--- config.mk ---
export PLATFORM = ihp-sg13g2
export DESIGN_NAME = icache_refill_writer
export DESIGN_NICKNAME = d
export VERILOG_FILES = /design/src/rtl/icache_pkg.sv /design/src/rtl/refill_line_buf.sv /design/src/rtl/icache_refill_writer.sv
export SDC_FILE = /design/constraint.sdc
export NUM_CORES = 1
export LEC_CHECK = 0
export BUFFER_PORTS_ARGS = -buffer_cell sg13g2_buf_2
export CAP_MARGIN = 20
export CORE_MARGIN = 25
export CORE_UTILIZATION = 35
export DETAILED_ROUTE_END_ITERATION = 10
export PLACE_DENSITY_LB_ADDON = 0.1
export SETUP_SLACK_MARGIN = 0.5
export SLEW_MARGIN = 20
export SYNTH_ARGS = -nofsm -noshare
export SYNTH_HDL_FRONTEND = slang
export SYNTH_SLANG_ARGS = --single-unit
export TNS_END_PERCENT = 5
--- constraint.sdc ---
create_clock -name clk -period 1.9 [get_ports clk]
set_input_delay 0.38 -clock clk [delete_from_list [all_inputs] [get_ports clk]]
set_output_delay 0.38 -clock clk [all_outputs]
set_load 0.05 [all_outputs]
--- src/rtl/icache_pkg.sv ---
// rtl/icache_pkg.sv - shared state encoding, burst geometry and way decode for the icache refill path
package icache_pkg;

    typedef enum logic [1:0] {
        ST_IDLE  = 2'd0,
        ST_FILL  = 2'd1,
        ST_WRITE = 2'd2
    } refill_state_t;

    localparam int WAYS = 2;

    function automatic int beats_of(input int line_bits, input int beat_bits);
        return line_bits / beat_bits;
    endfunction

    function automatic int cnt_width_of(input int beats);
        return $clog2(beats);
    endfunction

    function automatic logic [WAYS-1:0] way_onehot(input logic sel);
        logic [WAYS-1:0] oh;
        oh      = '0;
        oh[sel] = 1'b1;
        return oh;
    endfunction

endpackage

--- src/rtl/refill_line_buf.sv ---
// rtl/refill_line_buf.sv - beat-slot assembler that builds one cache line from narrow memory beats
module refill_line_buf
    import icache_pkg::*;
#(
    parameter int data_width = 128,
    parameter int beat_width = 32,
    parameter int cnt_w      = 2
) (
    input  logic                  clk,
    input  logic                  rst,
    input  logic                  clr,
    input  logic                  wr_en,
    input  logic [cnt_w-1:0]      wr_slot,
    input  logic [beat_width-1:0] wr_data,
    output logic [data_width-1:0] line
);

    logic [data_width-1:0] line_q;

    // line includes the beat being written this cycle so the final beat can be captured in the same edge
    always_comb begin
        line = line_q;
        if (wr_en) begin
            line[int'(wr_slot) * beat_width +: beat_width] = wr_data;
        end
    end

    always_ff @(posedge clk) begin
        if (rst) begin
            line_q <= '0;
        end else if (clr) begin
            line_q <= '0;
        end else begin
            line_q <= line;
        end
    end

endmodule

--- src/rtl/icache_refill_writer.sv ---
// rtl/icache_refill_writer.sv - collects a refill burst and writes the assembled line into the chosen way
module icache_refill_writer
    import icache_pkg::*;
#(
    parameter int addr_width = 4,
    parameter int data_width = 128,
    parameter int beat_width = 32,
    parameter int way        = 2
) (
    input  logic                  clk,
    input  logic                  rstn,
    input  logic                  req_valid,
    output logic                  req_ready,
    input  logic [addr_width-1:0] req_index,
    input  logic                  req_way,
    input  logic                  mem_rvalid,
    output logic                  mem_rready,
    input  logic [beat_width-1:0] mem_rdata,
    input  logic                  mem_rlast,
    output logic [data_width-1:0] Data_din_write,
    output logic [addr_width-1:0] Data_addr_write,
    output logic [way-1:0]        Data_we,
    output logic                  done_valid,
    output logic                  err
);

    localparam int BEATS = beats_of(data_width, beat_width);
    localparam int CNT_W = cnt_width_of(BEATS);
    localparam logic [CNT_W-1:0] CNT_LAST = CNT_W'(BEATS - 1);

    refill_state_t         state;
    refill_state_t         state_n;
    logic [CNT_W-1:0]      cnt;
    logic [addr_width-1:0] idx_q;
    logic                  way_q;
    logic                  req_hs;
    logic                  beat_acc;
    logic                  beat_final;
    logic [data_width-1:0] line_full;
    logic [WAYS-1:0]       we_dec;

    assign req_hs     = (state == ST_IDLE) && req_valid;
    assign beat_acc   = (state == ST_FILL) && mem_rvalid;
    assign beat_final = beat_acc && (cnt == CNT_LAST);

    assign req_ready  = (state == ST_IDLE);
    assign mem_rready = (state == ST_FILL);
    assign done_valid = (state == ST_WRITE);
    assign we_dec     = way_onehot(way_q);
    assign Data_we    = (state == ST_WRITE) ? we_dec[way-1:0] : '0;

    refill_line_buf #(
        .data_width (data_width),
        .beat_width (beat_width),
        .cnt_w      (CNT_W)
    ) u_line_buf (
        .clk     (clk),
        .rst     (rstn),
        .clr     (req_hs),
        .wr_en   (beat_acc),
        .wr_slot (cnt),
        .wr_data (mem_rdata),
        .line    (line_full)
    );

    always_ff @(posedge clk) begin
        if (rstn) begin
            state <= ST_IDLE;
        end else begin
            state <= state_n;
        end
    end

    always_comb begin
        state_n = state;
        case (state)
            ST_IDLE: begin
                if (req_valid) begin
                    state_n = ST_FILL;
                end
            end
            ST_FILL: begin
                if (beat_final) begin
                    state_n = ST_WRITE;
                end else if (beat_acc && mem_rlast) begin
                    state_n = ST_IDLE;
                end
            end
            ST_WRITE: state_n = ST_IDLE;
            default:  state_n = ST_IDLE;
        endcase
    end

    // Write-port data and index are captured with the final beat so they stay stable outside WRITE
    always_ff @(posedge clk) begin
        if (rstn) begin
            cnt             <= '0;
            idx_q           <= '0;
            way_q           <= 1'b0;
            err             <= 1'b0;
            Data_din_write  <= '0;
            Data_addr_write <= '0;
        end else begin
            err <= 1'b0;
            if (req_hs) begin
                idx_q <= req_index;
                way_q <= req_way;
                cnt   <= '0;
            end
            if (beat_acc) begin
                cnt <= cnt + 1'b1;
                if (beat_final) begin
                    Data_din_write  <= line_full;
                    Data_addr_write <= idx_q;
                    err             <= !mem_rlast;
                end else if (mem_rlast) begin
                    err <= 1'b1;
                end
            end
        end
    end

endmodule

-- After elaboration in Yosys (flattened, before gate mapping)
Index checks and enable logic that the tools add are counted.
- register bits: 270
- bits of input ports: 42
- output and inout bits: 138
- add/sub/neg operators: 2
- $lt $le $gt $ge: 2
- equal/unequal tests: 5
- shift-type cells: 2
- muxes and demuxes: 13
- bitwise logic cells: 1
- reductions and logical operators: 12
- operators with widths (kind ; number):
    bitwise mux 128 bit ; 1
    two-way mux 128 bit ; 1
    variable shift 32 x 33 -> 128 bit (first input constant) ; 1
    variable part select 32 x 33 -> 128 bit ; 1
    negation 7 -> 33 bit ; 1
    two-way mux 2 bit ; 6
    logical AND 1 bit ; 5
    equality test 2 bit (second input constant) ; 2
    one-hot mux 2 bit (2 select lines) ; 1
    AND reduction 2 bit ; 2
    OR reduction 2 bit ; 2
    two-way mux 1 bit ; 3
    inequality test 3 x 1 -> 1 bit (second input constant) ; 1
    adder 2 x 1 -> 2 bit (second input constant) ; 1
    equality test 2 x 1 -> 1 bit (second input constant) ; 1
    logical NOT 2 bit ; 1
    < comparator 1 x 2 -> 1 bit (second input constant) ; 1
    inequality test 2 bit (second input constant) ; 1
    nonzero test 2 bit ; 1
    demux 1 bit (select 1 bit) ; 1
    >= comparator 1 bit (second input constant) ; 1
    logical NOT 1 bit ; 1
    NOT 1 bit ; 1

-- Depth between registers and ports, before layout
Gate-level depths: netlist (run 1).
- word-level depth: 6
- depth in mapped cells: 9

-- Hierarchy
Synthesis (run 1) repeated with hierarchy kept, for this count alone.
- cells, all modules: 1125
- area, all modules: 24420.0 um2
- by module, submodules not included (module ; instances ; cells each ; area each (um2)):
    icache_refill_writer ; 1 ; 633 ; 12947.6
    refill_line_buf ; 1 ; 492 ; 11472.5

-- Worst setup path before layout (run 1)
No wires, ideal clock.
- path type: reg-to-output
- start: register state[1]
- end: output port Data_we[0]
- data arrival time: 1.097 ns
- required time: 1.520 ns
- path slack: 0.423 ns
- stages on the path, launching flop included: 4
- buffers on the path: 1
- cells stage by stage: dfrbpq_1 > buf_8 > nor2b_1 > nor2b_1
- longest elaborated chain between the ends: 2
- ends and longest elaborated chain (what ; line ; RTL):
    start: declaration ; icache_refill_writer.sv:31 ; refill_state_t state;
    start signal: assignment ; icache_refill_writer.sv:70 ; state <= state_n;
    equality test 2 bit ; -- ;
    net done_valid ; icache_refill_writer.sv:23 ; output logic done_valid,
    two-way mux 2 bit ; icache_refill_writer.sv:50 ; assign Data_we = (state == ST_WRITE) ? we_dec[way-1:0] : '0;
    end: declaration ; icache_refill_writer.sv:22 ; output logic [way-1:0] Data_we,
The timed path passes the listed nets, and every way through them passes these cells.

-- Worst setup path after layout (run 1)
- start: register state[0]
- end: register u_line_buf.line_q[39]
- longest elaborated chain between the ends: 3
- ends and longest elaborated chain (what ; line ; RTL):
    equality test 2 x 1 -> 1 bit or logical NOT 2 bit (tied branches) ; icache_refill_writer.sv:43, icache_refill_writer.sv:42 ;
    logical AND 1 bit (on tied branches) ; icache_refill_writer.sv:43, icache_refill_writer.sv:42 ;
    two-way mux 128 bit or OR reduction 2 bit (tied branches) ; -- ;
    end signal: assignment ; refill_line_buf.sv:34 ; line_q <= line;
    end: declaration ; refill_line_buf.sv:18 ; logic [data_width-1:0] line_q;
Parallel ways exist; a longest one is shown, timed or not.
A chain may end at the register's enable or synchronous reset.

==> reports/metrics.cfg, run 1 <==
[setup_path]
worst_r2r_path_depth=5
required_ps=2080
cp.arrival_ps=1540
cp_max_fo=8
path_cells=and3_2 > buf_2 > nand2_1 > buf_1 > mux2_1
crit_type=reg -> reg
cp_slowest_cell=and3_2
reg2reg_from=state[0]
end_kind=register
max_stage_delay_ps=280
crit_buf_inv=2
path_delay_family=buffers and inverters
crit_start=state[0]
startpoint_type=register
r2r_slack_ps=540
rr_endpoint=u_line_buf.line_q[39]

[sta]
relSlewSlack_pct=88.3
whs_ps=258
min_period_ps=1360
setup-tns-final_ps=0
fin_worst_skew_ps=10.5
drv_slew=0
worstMarginPinSlew_ps=294
timing.fmax_mhz=734
rsz0062_at_grt=yes
final_hold_viol_count=0
setup_viol=0
period_share_pct=71.7
drv_fanout=0

[min_path]
hold-path-cell-count=3
min_to=idx_q[2]
hold_class=in -> reg
min-delay-start=req_index[2]

[die]
dieArea_um2=92700
std_cell_rows=66
core_um2=63300
die_w_um=304
dieHeight_um=304
tapcell.inserted=0
io_pins=180
start_util_pct=35.8

[drt]
dr_total_vias=9590
drt-total-wl_um=53400
drc=0
wl_per_cell_um=31.2
post_drt_via_cell_ratio=5.61
ant_nets=0
drtIter0Drc=370
drtPass1Iterations=4

[global_routing]
grt_overflow=0
grt_util_all_layers_pct=7.43
antenna_found_initial=0
grt_first_pass_wirelength_um=78600
grt_pass1_vias=10400
grt_max_degree=9

[yosys]
yosys.area.top_type=dfrbpq_1
synthFlopType=dfrbpq_1
synth_cell_types=28
yosysWarningCount=1
netlist.area_leader.share_pct=51.5
ys_top_cells_by_count=238 x dfrbpq_1, 186 x a21oi_1, 140 x o21ai_1
synth_area_um2=22700
postSynthCellCount=1182
ys_ff_latch=238
syn_avg_cell_area_um2=19.2
synth_area_leaders=dfrbpq_1 51%, mux2_1 7.7%, a21oi_1 7.4%, o21ai_1 5.6%, nand3_1 5.6%
ys_seq_area_share_pct=51.5
yosysMostFrequentCell=dfrbpq_1

[clocking]
clock_sinks=238
cts_hold_buf=0
h-tree-depth=3
cts_buffer_depth=3
cts_made_buffers=39
clkLatencyLatePin_ps=300
path_clk_slew_ps=20
cts_tree=built
root_buffer=buf_8

[power]
p_sw_share_pct=16.3
powerDensity_nw_per_um2=433
leakage_nw=2390
comb_power_share_pct=4.4
p_sw_mw=1.91
p_int_mw=9.79
vdd_ir_drop_max_mv=5.82
seqPwrFrac_pct=58.4
p_clk_share_pct=37.2

[status]
status=complete, no violations

[placed_design]
place_area_um2=25300
gp_congestion=0.538
portBuffers=179
hpwl_um=41800

[cells_and_area]
drive_above_1_share_pct=20.2
antennaDiodeCount=0
fin_area_um2=27000
nNetsFinal=1750
area_growth_pct=19.3

[job]
maxCapViolCount=0

[kinds of logic after synthesis]
group | count (synthesis) | share of synthesized area (%)
simple gates | 290 | 11.7
compound gates | 409 | 18.4
buf+inv | 147 | 10.7
mux | 96 | 7.69
other cells | 1 | 0.0320
xor+xnor | 1 | 0.0641
flops | 238 | 51.5
[registers in the layout, indices dropped and copies added, names as in the netlist]
register,count
state,2
idx_q,4
way_q,1
Data_addr_write,4
err,1
cnt,2
Data_din_write,128
u_line_buf.line_q,96
[cells in the final DEF, fill, tap and decap left out, types with 4 or more instances in the layout]
master | synthesis | layout
nand3_1 | 139 | 139
nand2b_1 | 131 | 130
buf_4 | 26 | 4
o21ai_1 | 140 | 140
tiehi | 1 | 238
mux2_1 | 96 | 96
buf_2 | 34 | 201
buf_8 | 35 | 17
dfrbpq_1 | 238 | 237
buf_1 | 34 | 178
a21oi_1 | 186 | 186
a21oi_2 | 82 | 82
buf_16 | 14 | 32
[metal layers]
layer	vias to the layer above	wire, µm	global-route usage, %	share of wire [%]
Metal5	-	0	0	0
Metal4	0	273	0	0.51
Metal3	58	25400	12.9	48
Metal2	4372	27700	17.2	52
Metal1	5160	-	-	-
[worst reg2reg max path, stage by stage (launching register included)]
cell      delay (ps)
dfrbpq_1         240
and3_2           280
buf_2            190
nand2_1          100
buf_1            250
mux2_1           190
[power by group through the flow]
stage | Combinational [mW] | Sequential, mW | Clock [mW]
6_report | 0.518 | 6.84 | 4.35
5_1_grt | 0.572 | 6.83 | 4.62
4_1_cts | 0.515 | 6.83 | 4.44
3_5_place_dp | 0.508 | 6.89 | 0
3_3_place_gp | 0.510 | 6.89 | 0
2_1_floorplan | 0.439 | 6.89 | 0
[how the worst max path moves through the flow]
stage               slack [ps]               endpoint  cells past startpoint
finish                     540  u_line_buf.line_q[39]                      5
detailed placement         330  u_line_buf.line_q[37]                      6
CTS                        510              req_ready                      4
global route               440  u_line_buf.line_q[39]                      5
global placement           350  u_line_buf.line_q[35]                      6
floorplan                  530             Data_we[0]                      3
[cell type report]
type	count	area (µm²)
clock buffers	41	1660
clock inverters	1	7.26
fillers	3941	36300
inverters	4	34.5
multi-input cells	796	8570
flip-flops and latches	238	11700
tie cells	238	1730
repair buffers	391	3360
[metrics by stage]
step,util [%],worst slack [ps],power [mW],instances
after floorplan,-,533,7.32,1419
after global placement,39.9,346,7.40,1665
after detailed placement,39.9,333,7.40,1665
after CTS,42.6,506,11.8,1708
after global routing,42.7,441,12.0,1709
final,42.7,538,11.7,1709
[timing repair]
action | in CTS | in global routing
endpoints found under the setup margin | 14 | 92
resized for setup | 6 | 2
cloned | 0 | 0
pin swaps | 1 | 1
setup buffers | 1 | 1
No activity file was read; power rests on OpenSTA's default activity.
==> inputs of run 2 (changes only) <==
Clock period 1.9 ns to 1.19 ns, I/O delays scaled along.
==> run 2 against run 1 <==
Against the previous run: critical path type is now reg -> out; die area unchanged; cell count up 3.7%; combinational power up 92%.
==> reports/metrics.cfg, run 2 (synthesis results as in run 1) <==
[drt]
wl_metal3_um=27100  ; was 25,400 µm
dr_total_vias=9841  ; was 9,590
post_drt_via_cell_ratio=5.55  ; was 5.61
wl_metal2_um=27500  ; was 27,700 µm
ant_nets=0  ; unchanged
drtPass1Iterations=4  ; unchanged
wl_per_cell_um=31.0  ; was 31.2 µm
drc=0  ; unchanged
drt-total-wl_um=55000  ; was 53,400 µm
dr.max_layer_used=Metal4  ; unchanged
drtIter0Drc=461  ; was 370
dr_wl_metal4_um=311  ; was 273 µm

[sta]
relSlewSlack_pct=90.9  ; was 88.3%
setup_viol=0  ; unchanged
worstMarginPinSlew_ps=228  ; was 294 ps
rsz0062_at_grt=yes  ; unchanged
setup_ws_ps=47.0  ; was 538 ps
final_hold_viol_count=0  ; unchanged
timing.fmax_mhz=875
period_share_pct=96.1
drv_fanout=0  ; unchanged
min_period_ps=1140
fin_worst_skew_ps=5.55  ; was 10.5 ps
drv_slew=0  ; unchanged
setup-tns-final_ps=0  ; unchanged

[cells_and_area]
largest_reg_flops=128  ; unchanged
drive_above_1_share_pct=26.5  ; was 20.2%
fin_area_um2=29000  ; was 27,000 µm²
top_register=Data_din_write  ; unchanged
antennaDiodeCount=0  ; unchanged
area_growth_pct=28.0  ; was 19.3%
n_fill_cell=3803  ; was 3,941
final_cell_mix=238 x tiehi, 234 x dfrbpq_1, 233 x buf_2  ; was 238 x tiehi, 237 x dfrbpq_1, 201 x buf_2
final_common_cell=tiehi  ; unchanged
reg.largest.list=Data_din_write x128, u_line_buf.line_q x96  ; unchanged
nNetsFinal=1814  ; was 1,750
seqCellArea_um2=11700  ; about the same
multi_input_area_um2=8590  ; was 8570 µm²

[global_routing]
grt_pass1_vias=10700  ; was 10,400
grt_max_degree=9  ; unchanged
antenna_found_initial=0  ; unchanged
grt_overflow=0  ; unchanged
grt_util_all_layers_pct=7.64  ; was 7.43%
grt_first_pass_wirelength_um=80800  ; was 78,600 µm

[placed_design]
portBuffers=179  ; unchanged
gp_congestion=0.549  ; was 0.538
hpwl_um=43300  ; was 41,800 µm
dp_slack_ps=-308  ; was 333 ps
place_area_um2=26400  ; was 25,300 µm²

[power]
vdd_ir_drop_max_mv=11.9  ; was 5.82 mV
leakage_nw=2330  ; was 2390 nW
powerDensity_nw_per_um2=650  ; was 433 nW/µm²
total_power_mw=18.9  ; was 11.7 mW

[setup_path]
rr_endpoint=Data_din_write[31]  ; was u_line_buf.line_q[39]
startpoint_type=register  ; unchanged
cp.arrival_ps=910  ; was 1540 ps
cp_max_fo=3  ; was 8
end_kind=output pin  ; was register
crit_type=reg -> out  ; was reg -> reg
crit_start=state[1]  ; was state[0]
worst_r2r_path_depth=8  ; was 5
reg2reg_from=state[1]  ; was state[0]
r2r_slack_ps=50  ; was 540 ps
required_ps=950  ; was 2080 ps

[clocking]
clock_sinks=238  ; unchanged
clkLatencyLatePin_ps=300  ; about the same
cts_made_buffers=39  ; unchanged
cts_hold_buf=0  ; unchanged
root_buffer=buf_8  ; unchanged
cts_buffer_depth=3  ; unchanged
path_clk_slew_ps=30  ; was 20 ps
h-tree-depth=3  ; unchanged
cts_tree=built  ; unchanged

[status]
status=complete, no violations  ; unchanged

[die]
dieArea_um2=92700  ; unchanged
core_um2=63300  ; unchanged
io_pins=180  ; unchanged
std_cell_rows=66  ; unchanged
die_w_um=304  ; unchanged
tapcell.inserted=0  ; unchanged
start_util_pct=35.8  ; unchanged
dieHeight_um=304  ; unchanged

[min_path]
hold-path-cell-count=3  ; unchanged
min_to=idx_q[2]  ; unchanged
min-delay-start=req_index[2]  ; unchanged
hold_class=in -> reg  ; unchanged

[job]
maxCapViolCount=0  ; unchanged

[run 2: worst max path at each step]
stage	depth (start not counted)	slack [ps]	to
finish	4	50	Data_we[0]
global route	4	-50	Data_we[0]
CTS	4	8	Data_we[0]
detailed placement	8	-310	Data_din_write[102]
global placement	5	-10	u_line_buf.line_q[81]
floorplan	3	160	Data_we[0]
[run 2: layout make-up]
| cell class | count | area share, % |
|---|---|---|
| flip-flops and latches | 238 | 40.2 |
| multi-input cells | 796 | 29.6 |
| repair buffers | 455 | 18.3 |
| tie cells | 238 | 5.95 |
| clock buffers | 41 | 5.73 |
| inverters | 4 | 0.119 |
| clock inverters | 1 | 0.0250 |
[run 2: worst max-delay path, cell delays in order, from the launching register on]
cell and delay (ps):
dfrbpq_2 200, buf_8 80, nor2b_2 110, nor2b_2 130
buf_8 100
[run 2: stage by stage]
step / util (%) / hold slack, ps / instances
after floorplan: - / 278 / 1419
after global placement: 41.7 / 289 / 1709
after detailed placement: 41.7 / 294 / 1712
after CTS: 45.3 / 97.7 / 1769
after global routing: 45.8 / 95.9 / 1773
final: 45.8 / 125 / 1773
[run 2: where the power goes]
group          total (mW)  switching, mW  internal (mW)
logic               0.995          0.566          0.429
registers            10.9         0.0199           10.9
clock network        6.95           2.48           4.46
[run 2: metal layers]
metal,vias to the layer above,global-route usage [%]
Metal5,-,0
Metal4,0,0
Metal3,65,13.7
Metal2,4470,17.1
Metal1,5306,-
[run 2: timing repair]
| item | 4_1_cts | 5_1_grt |
|---|---|---|
| endpoints found under the setup margin | 376 | 376 |
| setup buffers | 15 | 4 |
| resized for setup | 50 | 47 |
| pin swaps | 22 | 21 |
